## src/rtl/alu_op_sequencer.sv

```systemverilog
`default_nettype none
// ============================================================================
// Module  : alu_op_sequencer
// Brief   : Initiator for a combinational 8-bit ALU. Takes one command at a
//           time over a valid/ready port, holds the operands on the ALU for a
//           fixed settle time, captures result and qualified carry, and returns
//           them over a valid/ready response port. Counts completed responses
//           with a saturating counter.
// Revision: 1.0 - initial release
// ============================================================================
module alu_op_sequencer #(
  parameter int WIDTH         = 8,
  parameter int SETTLE_CYCLES = 1,
  parameter int CNT_WIDTH     = 16
) (
  input  logic                 clk,
  input  logic                 rst_n,
  input  logic                 cmd_valid,
  output logic                 cmd_ready,
  input  logic [WIDTH-1:0]     cmd_a,
  input  logic [WIDTH-1:0]     cmd_b,
  input  logic [1:0]           cmd_op,
  output logic [WIDTH-1:0]     alu_op_a,
  output logic [WIDTH-1:0]     alu_op_b,
  output logic [1:0]           alu_op_code,
  input  logic [WIDTH-1:0]     alu_out,
  input  logic                 alu_carry,
  output logic                 res_valid,
  input  logic                 res_ready,
  output logic [WIDTH-1:0]     res_data,
  output logic                 res_carry,
  output logic [1:0]           res_op,
  output logic                 busy,
  output logic [CNT_WIDTH-1:0] op_count
);

  // Settle counter only needs to reach SETTLE_CYCLES-1.
  localparam int SCW = (SETTLE_CYCLES > 1) ? $clog2(SETTLE_CYCLES) : 1;
  localparam logic [SCW-1:0] C_SETTLE_LAST = SCW'(SETTLE_CYCLES - 1);
  localparam logic [CNT_WIDTH-1:0] C_CNT_MAX = {CNT_WIDTH{1'b1}};

  typedef enum logic [1:0] {
    S_IDLE  = 2'd0,
    S_DRIVE = 2'd1,
    S_RESP  = 2'd2
  } state_t;

  state_t               state_q, state_d;
  logic [SCW-1:0]       settle_q, settle_d;
  logic [WIDTH-1:0]     alu_a_q, alu_a_d;
  logic [WIDTH-1:0]     alu_b_q, alu_b_d;
  logic [1:0]           alu_code_q, alu_code_d;
  logic [WIDTH-1:0]     res_data_q, res_data_d;
  logic                 res_carry_q, res_carry_d;
  logic [1:0]           res_op_q, res_op_d;
  logic [CNT_WIDTH-1:0] op_count_q, op_count_d;

  // State and datapath registers; reset wins over everything.
  always_ff @(posedge clk) begin
    if (!rst_n) begin
      state_q     <= S_IDLE;
      settle_q    <= '0;
      alu_a_q     <= '0;
      alu_b_q     <= '0;
      alu_code_q  <= 2'b00;
      res_data_q  <= '0;
      res_carry_q <= 1'b0;
      res_op_q    <= 2'b00;
      op_count_q  <= '0;
    end else begin
      state_q     <= state_d;
      settle_q    <= settle_d;
      alu_a_q     <= alu_a_d;
      alu_b_q     <= alu_b_d;
      alu_code_q  <= alu_code_d;
      res_data_q  <= res_data_d;
      res_carry_q <= res_carry_d;
      res_op_q    <= res_op_d;
      op_count_q  <= op_count_d;
    end
  end

  // Next-state and datapath updates for the IDLE -> DRIVE -> RESP loop.
  always_comb begin
    state_d     = state_q;
    settle_d    = settle_q;
    alu_a_d     = alu_a_q;
    alu_b_d     = alu_b_q;
    alu_code_d  = alu_code_q;
    res_data_d  = res_data_q;
    res_carry_d = res_carry_q;
    res_op_d    = res_op_q;
    op_count_d  = op_count_q;
    case (state_q)
      S_IDLE: begin
        if (cmd_valid) begin
          // Operand B is registered even for TWO; the ALU just ignores it.
          alu_a_d    = cmd_a;
          alu_b_d    = cmd_b;
          alu_code_d = cmd_op;
          settle_d   = '0;
          state_d    = S_DRIVE;
        end
      end
      S_DRIVE: begin
        settle_d = settle_q + SCW'(1);
        if (settle_q == C_SETTLE_LAST) begin
          res_data_d  = alu_out;
          res_op_d    = alu_code_q;
          // Only ADD (00) and TWO (10) carry meaning; SUB/XOR report none.
          res_carry_d = alu_carry & ~alu_code_q[0];
          state_d     = S_RESP;
        end
      end
      S_RESP: begin
        if (res_ready) begin
          if (op_count_q != C_CNT_MAX) begin
            op_count_d = op_count_q + CNT_WIDTH'(1);
          end
          state_d = S_IDLE;
        end
      end
      default: state_d = S_IDLE;
    endcase
  end

  assign cmd_ready   = (state_q == S_IDLE);
  assign res_valid   = (state_q == S_RESP);
  assign busy        = (state_q != S_IDLE);
  assign alu_op_a    = alu_a_q;
  assign alu_op_b    = alu_b_q;
  assign alu_op_code = alu_code_q;
  assign res_data    = res_data_q;
  assign res_carry   = res_carry_q;
  assign res_op      = res_op_q;
  assign op_count    = op_count_q;

endmodule
`default_nettype wire

```

## config.mk

```make
export PLATFORM = asap7
export DESIGN_NAME = alu_op_sequencer
export DESIGN_NICKNAME = d
export VERILOG_FILES = /design/src/rtl/alu_op_sequencer.sv
export SDC_FILE = /design/constraint.sdc
export NUM_CORES = 1
export LEC_CHECK = 0
export BUFFER_PORTS_ARGS = -buffer_cell BUFx2_ASAP7_75t_R
export CORE_AREA = 1.5 1.5 9.5 9.7
export CORNER = WC
export DETAILED_ROUTE_END_ITERATION = 6
export DIE_AREA = 0 0 11 11.2
export PLACE_DENSITY_LB_ADDON = 0.1
export SLEW_MARGIN = 10
export SYNTH_ARGS = -nofsm -noshare
export SYNTH_HDL_FRONTEND = slang
export SYNTH_SLANG_ARGS = --single-unit
```

## constraint.sdc

```tcl
# times in ps, capacitances in fF
create_clock -name clk -period 900 [get_ports clk]
set_input_delay 135 -clock clk [delete_from_list [all_inputs] [get_ports clk]]
set_output_delay 135 -clock clk [all_outputs]
set_load 1 [all_outputs]
```

==> summary.md, run 1 <==
| Metric | Value |
|---|---|
| Htree depth | 2 |
| Post-synth net total | 312 |
| Post-detailed-route wirelength per cell | 1.64 um |
| Slowest-stage cell, CP | DFFHQNx1 |
| Post-CTS Setup Repair Bufs | 0 |
| Synth Area per Inst | roughly 0.12 um2 |
| CP arrival | 367 ps |
| Worst Hold Class | in -> reg |
| WP data required | around 770 ps |
| PortBufs | just under 80 |
| Synth area leaders | DFFHQNx1, OA211x2, BUFx2 |
| Peak supply drop | 751 uV |
| Io pins | 79 |
| Residual DRC | 0 |
| Die ar. | 123 um2 |
| Worst-path clk slew | ~70 ps |
| Clk_skew | 10.7 ps |
| Slew at the pin closest to its max-slew limit | 222 ps |
| Critical path buffers and inverters | 2 |
| CP delay by family, top | flip-flops |
| Register area share after synthesis | approximately two fifths |
| Mapped Cells | 281 |
| Max cap viols | 0 |
| Seq cells post-synth | 48 |
| Worst reg2reg path depth | 5 |
| Post-Syn Area | approximately 34 um2 |
| RSZ-0062 raised after global routing | no |
| Hold buffer count at CTS | 0 |
| Resized cells post-CTS | 0 |
| CTS Buf Count | 5 |
| Crit path max fanout | 21 |
| Vias in the first global route | 2185 |
| Most frequent cells in the layout | BUFx2, INVx1, DFFHQNx1, OA211x2, AO21x1 |
| Antenna viol nets, final | 0 |
| CTS tree | built |
| Final HPWL DP | 466 um |
| Max Slew Vio Count | 0 |
| Yosys cell types | 27 |
| GP Congestion | 0.530 |
| Hold Vio Cnt, Final | 0 |
| Initial detailed-routing violation count | 75 |
| Lkg Pwr | 494 nW |
| Clock latency on the worst-skew pair | 84 ps |
| Power Density | around 2500 nW/um2 |
| Critical Path Max Stage Delay | 125 ps |
| Core ar. | around 62 um2 |
| Max frequency | 1.99 GHz |
| Power Total | 0.0958 mW |
| Total track usage | 6.15% |
| Setup crit start kind | flop |
| Deepest clock path buffer count | 2 |
| Starting Density | 54.3% |
| First-pass GRT wire length | around 1000 um |
| Total grt overflow | 0 |
| Setup violations, final | 0 |
| Slew Limit Headroom | 30.8% |
| Area delta synth->final | 13.0% |
| Die width | between 10 and 15 um |
| Via count | 2285 |
| TritonRoute pass-1 iters | 2 |
| Setup TNS | 0 ps |
| Reg2reg start | op_count[0] |
| Routed vias/inst | 6.08 |
| Hold Path Depth | 2 |
| Clock period minus worst slack | around 500 ps |
| Commonest non-fill, non-tap cell in the layout | BUFx2 |
| Reg-to-reg endpoint | op_count[10] |
| Root buffer cell | BUFx2 |
| Largest net degree at the start of global routing | 47 |
| WHS Endpoint | alu_op_b[7] |
| Crit-path cells | AND2x2 -> INVx1 -> BUFx2 |
| Crit path kind | reg -> out |
| Cell Rows | 29 |
| Synth top area share | between 40% and 50% |
| ANT cells | 0 |
| Hold_sp | cmd_b[7] |
| R2r setup slk | 406 ps |
| Clock sinks | 48 |
| Post-synth top area cell | DFFHQNx1 |
| Chip height | 11.2 um |
| Share of cells above drive strength 1 | 46.2% |
| Routed Wire Length | 616 um |
| Kind of end point of the critical path | output pin |
| Status | complete, no violations |
| Final net count | 348 |
| Final Cycle Share | 55.8% |
| Yosys warns | 1 |
==> registers in the layout, summed over array words and instances, names as in the netlist <==
| name | count |
|---|---|
| op_count | 16 |
| alu_op_a | 8 |
| alu_op_b | 8 |
| res_data | 8 |
| alu_op_code | 2 |
| res_op | 2 |
| state_q | 2 |
| res_carry | 1 |
| settle_q | 1 |
==> cell type report <==
cell class | instances | area [um2]
Multi-Input combinational cell | 133 | 13.9
Fill cell | 354 | 24.0
Inverter | 51 | 2.23
Clock inverter | 2 | 0.175
Clock buffer | 6 | 0.481
Timing Repair Buffer | 78 | 5.69
Tap cell | 58 | 1.69
Sequential cell | 48 | 14.0
==> stage by stage <==
step	cells	hold slack [ps]	setup WS [ps]	instance area [um2]	utilization, %
2_1_floorplan	281	87.2	452	33.8	-
3_3_place_gp	368	94.2	425	37.5	60.3
3_5_place_dp	368	93.9	423	37.5	60.3
4_1_cts	376	83.3	396	38.1	61.3
5_1_grt	376	76.9	375	38.1	61.3
6_report	376	87.1	398	38.1	61.3
==> metal layers <==
layer | wire length, um | track usage, % | part of all wire [%]
M2 | 245 | 13.1 | 40
M3 | 249 | 10.4 | 40
M4 | 73 | 4.07 | 12
M5 | 47 | 2.85 | 7.6
M6 | 0 | 0 | 0
M7 | 0 | 0 | 0
==> worst max-delay path by stage <==
stage,start,endpoint,cells past startpoint
after floorplan,op_count[0],op_count[10],7
after global placement,op_count[0],op_count[10],5
after detailed placement,op_count[0],op_count[10],5
after CTS,state_q[1],busy,3
after global routing,state_q[1],busy,3
final,state_q[1],busy,3
==> logic make-up after synthesis <==
kind of cell / share of synthesized area [%]
xor gates and xnor gates: 2.03
and+or+nand+nor: 16.8
AOI/OAI and AO/OA: 22.2
buffers and inverters: 17.5
DFF: 41.5
==> power by group <==
| group | internal [mW] | leakage (nW) | total, mW | switching (mW) |
|---|---|---|---|---|
| Combinational | 0.00965 | 356 | 0.0178 | 0.00784 |
| Sequential | 0.0535 | 128 | 0.0548 | 0.00117 |
| Clock | 0.00711 | 9.43 | 0.0231 | 0.0160 |
==> cell usage after synthesis <==
library cell,count
AOI21x1,3
AND3x1,7
AND2x4,2
BUFx3,1
OR2x4,2
OR3x2,1
OR4x1,8
NOR2x1,5
NOR3x1,1
OR3x1,6
AO21x1,23
AND3x2,1
XNOR2x2,1
OA21x2,3
BUFx2,47
OR5x1,2
AOI211x1,1
NAND2x1,6
DFFHQNx1,48
OAI21x1,7
XNOR2x1,3
BUFx6f,1
OR2x2,10
AND2x2,6
OR4x2,2
INVx1,51
OA211x2,33
Note: power is estimated with default switching activity, not from simulation.
==> run 2: changes to the inputs <==
--- a/config.mk
+++ b/config.mk
@@ -5,11 +5,12 @@
 export SDC_FILE = /design/constraint.sdc
 export NUM_CORES = 1
 export LEC_CHECK = 0
+export ABC_AREA = 1
 export BUFFER_PORTS_ARGS = -buffer_cell BUFx2_ASAP7_75t_R
-export CORE_AREA = 1.5 1.5 9.5 9.7
+export CORE_AREA = 1.5 1.5 10 10.2
 export CORNER = WC
 export DETAILED_ROUTE_END_ITERATION = 6
-export DIE_AREA = 0 0 11 11.2
+export DIE_AREA = 0 0 11.5 11.7
 export PLACE_DENSITY_LB_ADDON = 0.1
 export SLEW_MARGIN = 10
 export SYNTH_ARGS = -nofsm -noshare
==> constraint.sdc (replaced) <==
# times in ps, capacitances in fF
create_clock -name clk -period 510 [get_ports clk]
set_input_delay 76.5 -clock clk [delete_from_list [all_inputs] [get_ports clk]]
set_output_delay 76.5 -clock clk [all_outputs]
set_load 1 [all_outputs]
==> run 2 against run 1 <==
Register-to-register slack got worse by 280 ps. Cell area rose by 13%. Combinational power rose by 81%. Worst setup slack got worse by 270 ps. Die area rose by 9.2%. Flip-flop and latch count did not move. Critical path depth rose by 3. Sequential share of layout area fell by 4.4 points. Largest cell class is now multi-input combinational cells. Highest routed layer unchanged.
==> summary.md, run 2 <==
| Metric | Value |
|---|---|
| Max cap viols | 0 (unchanged) |
| Post-synth net total | 348 (was 312) |
| WHS Endpoint | res_data[6] (was alu_op_b[7]) |
| Setup crit start kind | flop (unchanged) |
| Synth area leaders | DFFHQNx1, INVx1, NAND2x1 (was DFFHQNx1, OA211x2, BUFx2) |
| Part of the power in combinational logic | 18.8% (was 18.6%) |
| Clock latency on the worst-skew pair | 86 ps (was 84 ps) |
| Reg area | 14.0 um2 (unchanged) |
| Reg2reg start | state_q[1] (was op_count[0]) |
| Synth Area per Inst | 0.118 um2 (was 0.120 um2) |
| Post-detailed-route wirelength per cell | 1.49 um (was 1.64 um) |
| Vias in the first global route | 2418 (was 2185) |
| Register share of total power | 56.5% (was 57.2%) |
| CTS Buf Count | 5 (unchanged) |
| Seq cells post-synth | 48 (unchanged) |
| Starting Density | 52.5% (was 54.3%) |
| Max reg flops | 16 (unchanged) |
| Yosys cell types | 21 (was 27) |
| P_sw | 0.0465 mW (was 0.0250 mW) |
| CTS tree | built (unchanged) |
| Via count | 2492 (was 2285) |
| Final net count | 406 (was 348) |
| Clock period minus worst slack | around 380 ps |
| Sw Share | 27.2% (was 26.1%) |
| Slew at the pin closest to its max-slew limit | 159 ps (was 222 ps) |
| Max frequency | 2.62 GHz |
| Placement-stage cell area | 42.6 um2 (was 37.5 um2) |
| Hold Vio Cnt, Final | 0 (unchanged) |
| Status | complete, no violations (unchanged) |
| Power Density | 3950 nW/um2 (was 2510 nW/um2) |
| Post-CTS Setup Repair Bufs | 0 (unchanged) |
| Fin area | 43.3 um2 (was 38.1 um2) |
| Initial detailed-routing violation count | 48 (was 75) |
| Routed Wire Length | 653 um (was 616 um) |
| # fillers | 433 (was 354) |
| Total grt overflow | 0 (unchanged) |
| Root buffer cell | BUFx2 (unchanged) |
| Setup violations, final | 0 (unchanged) |
| Resized cells post-CTS | 0 (unchanged) |
| Share of cells above drive strength 1 | 43.1% (was 46.2%) |
| Kind of end point of the critical path | flop (was output pin) |
| Reg-to-reg endpoint | op_count[7] (was op_count[10]) |
| Worst-path clk slew | 72 ps (was 70 ps) |
| Hold buffer count at CTS | 0 (unchanged) |
| Mapped Cells | 317 (was 281) |
| Synth top area share | 37.5% (was 41.5%) |
| R2r setup slk | 128 ps (was 406 ps) |
| Peak supply drop | 1240 uV (was 751 uV) |
| PortBufs | 78 (unchanged) |
| Post-synth top area cell | DFFHQNx1 (unchanged) |
| Post-synthesis xor/xnor area fraction | 0% (was 2.03%) |
| Hold Path Depth | 2 (unchanged) |
| Residual DRC | 0 (unchanged) |
| First-pass GRT wire length | 1090 um (was 1010 um) |
| CP arrival | 450 ps (was 367 ps) |
| Top_reg_cell synth | DFFHQNx1 (unchanged) |
| Die ar. | 135 um2 (was 123 um2) |
| Deepest clock path buffer count | 2 (unchanged) |
| Crit path kind | reg -> reg (was reg -> out) |
| Total track usage | 6.08% (was 6.15%) |
| Most common cell in the netlist | INVx1 (unchanged) |
| Yosys warns | 1 (unchanged) |
| Worst Hold Class | in -> reg (unchanged) |
| RSZ-0062 raised after global routing | no (unchanged) |
| Synth top cells by count | INVx1, DFFHQNx1, NAND2x1 (was INVx1, DFFHQNx1, BUFx2) |
| Core ar. | 71.0 um2 (was 62.2 um2) |
| Clk_skew | 10.1 ps (was 10.7 ps) |
| Power Total | 0.171 mW (was 0.0958 mW) |
| Clock network fraction of total power | 24.7% (was 24.2%) |
| ANT cells | 0 (unchanged) |
| WP data required | 578 ps (was 765 ps) |
| Post-Syn Area | 37.3 um2 (was 33.8 um2) |
| Area delta synth->final | 16.1% (was 13.0%) |
| Final Cycle Share | 74.9% |
| Routed vias/inst | 5.69 (was 6.08) |
| Final HPWL DP | 527 um (was 466 um) |
| Cell Rows | 31 (was 29) |
| Worst reg2reg path depth | 6 (was 5) |
| Most frequent cells in the layout | BUFx2, INVx1, DFFHQNx1, NAND2x1, OA21x2 (was BUFx2, INVx1, DFFHQNx1, OA211x2, AO21x1) |
| TritonRoute pass-1 iters | 4 (was 2) |
| Main combinational cell family by area after synthesis | simple AND/OR/NAND/NOR gates (was compound AO/OA/AOI/OAI gates) |
| Htree depth | 2 (unchanged) |
| Crit path max fanout | 5 (was 21) |
| Io pins | 79 (unchanged) |
| Chip height | 11.7 um (was 11.2 um) |
| Max Slew Vio Count | 0 (unchanged) |
| GP Congestion | 0.535 (was 0.530) |
| Simple-Gate Fraction of Synth Area | 25.3% (was 16.8%) |
| Area of the multi-input gates | 17.6 um2 (was 13.9 um2) |
| Internal power | 0.124 mW (was 0.0703 mW) |
| Die width | 11.5 um (was 11 um) |
| Commonest non-fill, non-tap cell in the layout | BUFx2 (unchanged) |
| Post-synthesis compound-gate area fraction | 21.8% (was 22.2%) |
| Slew Limit Headroom | 50.3% (was 30.8%) |
| Clock sinks | 48 (unchanged) |
| Largest net degree at the start of global routing | 38 (was 47) |
| Setup TNS | 0 ps (unchanged) |
| Antenna viol nets, final | 0 (unchanged) |
| Hold_sp | alu_out[6] (was cmd_b[7]) |
| Asr flop ratio synth | 0% (unchanged) |
| Synthesized-area fraction occupied by adder cells | 0% (unchanged) |
| Lkg Pwr | 528 nW (was 494 nW) |
| Register area share after synthesis | 37.5% (was 41.5%) |
## run 2: how the worst max path moves through the flow
stage / from / to / slack, ps / cells past startpoint
finish: state_q[1] / op_count[7] / 128 / 6
global route: op_count[12] / op_count[1] / 112 / 6
CTS: op_count[12] / op_count[1] / 127 / 6
detailed placement: op_count[12] / op_count[7] / 139 / 6
global placement: state_q[1] / op_count[7] / 142 / 6
floorplan: op_count[12] / op_count[7] / 158 / 7
## run 2: power by group through the flow
stage | combinational (mW) | clock (mW) | sequential, mW
final | 0.0322 | 0.0422 | 0.0965
after global routing | 0.0344 | 0.0453 | 0.0969
after CTS | 0.0327 | 0.0428 | 0.0966
after detailed placement | 0.0326 | 0 | 0.100
after global placement | 0.0324 | 0 | 0.100
after floorplan | 0.0259 | 0 | 0.0999
## run 2: stage by stage
| step | hold slack [ps] | cells | utilization [%] | setup slack (ps) |
|---|---|---|---|---|
| after floorplan | 82.4 | 317 | - | 158 |
| after global placement | 84.9 | 430 | 60.1 | 142 |
| after detailed placement | 86.6 | 430 | 60.1 | 139 |
| after CTS | 11.3 | 438 | 61.0 | 127 |
| after global routing | 5.30 | 438 | 61.0 | 112 |
| final | 13.1 | 438 | 61.0 | 128 |
## run 2: critical path: stages, from the launching register on
cell and delay [ps]:
DFFHQNx1 122, INVx1 36, AND3x1 66, NAND2x1 39
NOR2x2 36, AO21x1 37, AND2x4 28
## run 2: layer usage
layer  track usage (%)  wire (um)
M3                11.3        282
M7                   0          0
M6                   0          0
M5                2.82         46
M4                3.54         75
M2                12.3        248
## run 2: cell type report
class | instances | share of cell area, %
Clock inverter | 2 | 0.404
Sequential cell | 48 | 32.3
Clock buffer | 6 | 1.11
Timing Repair Buffer | 81 | 13.8
Multi-Input combinational cell | 165 | 40.6
Tap cell | 62 | 4.18
Inverter | 74 | 7.61
## run 2: cells by family (layout without fill, tap and decap cells)
group	Yosys count	after routing
buffers and inverters	104	163
DFF	48	48
AOI/OAI and AO/OA	74	74
and+or+nand+nor	91	91
==> run 3: changes to the inputs <==
--- a/config.mk
+++ b/config.mk
@@ -7,10 +7,10 @@
 export LEC_CHECK = 0
 export ABC_AREA = 1
 export BUFFER_PORTS_ARGS = -buffer_cell BUFx2_ASAP7_75t_R
-export CORE_AREA = 1.5 1.5 10 10.2
+export CORE_AREA = 1.5 1.5 10.5 10.7
 export CORNER = WC
 export DETAILED_ROUTE_END_ITERATION = 6
-export DIE_AREA = 0 0 11.5 11.7
+export DIE_AREA = 0 0 12 12.2
 export PLACE_DENSITY_LB_ADDON = 0.1
 export SLEW_MARGIN = 10
 export SYNTH_ARGS = -nofsm -noshare
==> constraint.sdc (replaced) <==
# times in ps, capacitances in fF
create_clock -name clk -period 340 [get_ports clk]
set_input_delay 51 -clock clk [delete_from_list [all_inputs] [get_ports clk]]
set_output_delay 51 -clock clk [all_outputs]
set_load 1 [all_outputs]
==> run 3 against run 2 <==
The run now ends with negative setup slack unresolved. Critical path depth decreased by 2. Non-clock buffer count grew 61. Wire length rose by 17%. Count of clock-buffer cells in the layout rose by 2. Die area is 8.8% higher. Worst setup slack got worse by 150 ps. Critical path type is now reg -> out. Largest power group unchanged.
==> summary.md, run 3 (same netlist as run 2, synthesis figures left out) <==
| Metric | Value |
|---|---|
| Worst reg2reg path depth | 6 (unchanged) |
| Hold Vio Cnt, Final | 0 (unchanged) |
| CP arrival | 307 ps (was 450 ps) |
| Share of cells above drive strength 1 | 57.2% (was 43.1%) |
| Final HPWL DP | 560 um (was 527 um) |
| Die width | 12 um (was 11.5 um) |
| Clk_skew | 9.62 ps (was 10.1 ps) |
| Fin area | 51.3 um2 (was 43.3 um2) |
| Setup violations, final | 29 (was 0) |
| Lkg Pwr | 726 nW (was 528 nW) |
| Final Cycle Share | 105% |
| Worst-path clk slew | 68 ps (was 72 ps) |
| Max Slew Vio Count | 0 (unchanged) |
| Slew at the pin closest to its max-slew limit | 139 ps (was 159 ps) |
| Kind of end point of the critical path | output pin (was flop) |
| Io pins | 79 (unchanged) |
| WL M4 | 66 um (was 75 um) |
| Max cap viols | 0 (unchanged) |
| Worst Hold Class | in -> reg (unchanged) |
| Power Density | 5690 nW/um2 (was 3950 nW/um2) |
| RSZ-0062 raised after global routing | yes (was no) |
| Final net count | 467 (was 406) |
| Initial detailed-routing violation count | 28 (was 48) |
| Root buffer cell | BUFx2 (unchanged) |
| Final Worst Setup Slack | -18.0 ps (was 128 ps) |
| CTS tree | built (unchanged) |
| Max frequency | 2.79 GHz |
| TritonRoute pass-1 iters | 4 (unchanged) |
| Reg2reg start | state_q[1] (unchanged) |
| Clock latency on the worst-skew pair | 86 ps (about the same) |
| Max reg flops | 16 (unchanged) |
| Antenna viol nets, final | 0 (unchanged) |
| Reg-to-reg endpoint | settle_q (was op_count[7]) |
| Via count | 2746 (was 2492) |
| Clock sinks | 48 (unchanged) |
| Die ar. | 146 um2 (was 135 um2) |
| Area delta synth->final | 37.7% (was 16.1%) |
| CTS Buf Count | 5 (unchanged) |
| Failing checks | negative setup slack |
| DRT M2 WL | 285 um (was 248 um) |
| Crit path max fanout | 3 (was 5) |
| Slew Limit Headroom | 56.4% (was 50.3%) |
| WP data required | 289 ps (was 578 ps) |
| R2r setup slk | -15 ps (was 128 ps) |
| WHS Endpoint | op_count[0] (was res_data[6]) |
| Chip height | 12.2 um (was 11.7 um) |
| Largest net degree at the start of global routing | 24 (was 38) |
| PortBufs | 78 (unchanged) |
| CP Launch Point | state_q[1] (unchanged) |
| Residual DRC | 0 (unchanged) |
| Post-detailed-route wirelength per cell | 1.51 um (was 1.49 um) |
| Routed vias/inst | 5.46 (was 5.69) |
| GP Congestion | 0.547 (was 0.535) |
| Starting Density | 46.7% (was 52.5%) |
| Peak supply drop | 2270 uV (was 1240 uV) |
| First-pass GRT wire length | 1180 um (was 1090 um) |
| Crit path kind | reg -> out (was reg -> reg) |
| Vias in the first global route | 2614 (was 2418) |
| Cell Rows | 33 (was 31) |
| Hold Path Depth | 3 (was 2) |
| Deepest clock path buffer count | 2 (unchanged) |
| Most frequent cells in the layout | BUFx2, INVx1, DFFHQNx1, OA21x2 (was BUFx2, INVx1, DFFHQNx1, NAND2x1, OA21x2) |
| Clock period minus worst slack | between 300 and 400 ps |
| Total track usage | 6.03% (was 6.08%) |
| Hold_sp | rst_n (was alu_out[6]) |
| Power Total | 0.292 mW (was 0.171 mW) |
| Status | complete, but fails checks (was complete, no violations) |
| Routed Wire Length | 762 um (was 653 um) |
| Setup crit start kind | flop (unchanged) |
| ANT cells | 0 (unchanged) |
| Placement-stage cell area | 44.7 um2 (was 42.6 um2) |
| Total grt overflow | 0 (unchanged) |
| Htree depth | 2 (unchanged) |
| Core ar. | 79.9 um2 (was 71.0 um2) |
| Routed wl M3 | 373 um (was 282 um) |
| Commonest non-fill, non-tap cell in the layout | BUFx2 (unchanged) |
run 3: cell types whose count changed in the layout (fill, tap and decap cells not counted), moves of 7 or more:
cell / previous run / this run
BUFx2: 84 / 110
BUFx3: 1 / 21
BUFx6f: 0 / 12
NAND2x1: 32 / 21
NAND2x2: 6 / 17
INVx1: 71 / 61
INVx2: 2 / 9
run 3: stage by stage:
step | std cells | utilization, % | hold WS, ps | setup slack (ps) | TNS [ps]
after floorplan | 317 | - | 68.1 | -7.85 | -23.1
after CTS | 482 | 59.4 | 7.95 | -16.7 | -162
final | 503 | 64.3 | 8.76 | -18.0 | -171
after global placement | 459 | 55.9 | 93.6 | 3.58 | 0
after detailed placement | 459 | 55.9 | 94.0 | -2.25 | -3.64
after global routing | 503 | 64.3 | 3.51 | -31.9 | -578
run 3: per-layer routing:
layer / share of wire (%) / vias to the layer above / track usage, %
M7: 0 / - / 0
M3: 49 / 137 / 11.9
M6: 0 / 0 / 0
M1: - / 1188 / -
M5: 4.9 / 0 / 2.26
M4: 8.7 / 50 / 3.06
M2: 37 / 1371 / 12.2
run 3: repair_timing:
action | CTS | global route
hold buffers | 8 | 0
resized for setup | 25 | 56
setup buffers | 7 | 19
setup endpoints to repair | 14 | 59
pin swaps | 15 | 26
gates cloned | 0 | 4
hold endpoints to repair | 8 | 0
run 3: final cells by class:
class / instances / area (um2)
repair buffers: 142 / 12.2
flip-flops and latches: 48 / 14.0
fillers: 460 / 28.5
multi-input cells: 165 / 18.7
well taps: 66 / 1.92
inverters: 74 / 3.50
clock buffers: 8 / 0.991
run 3: worst max-delay path: stages (launching register included):
cell and delay (ps):
DFFHQNx1 114, BUFx3 45, AND2x4 31, INVx2 10, BUFx3 22
run 3: worst max-delay path by stage:
stage | to | cells past startpoint
2_1_floorplan | op_count[7] | 7
3_3_place_gp | op_count[7] | 6
3_5_place_dp | op_count[7] | 6
4_1_cts | res_carry | 5
5_1_grt | busy | 4
6_report | busy | 4
run 3: where the power goes:
part	switching, mW	internal [mW]
clock network	0.0426	0.0413
registers	0.00272	0.142
logic	0.0273	0.0355
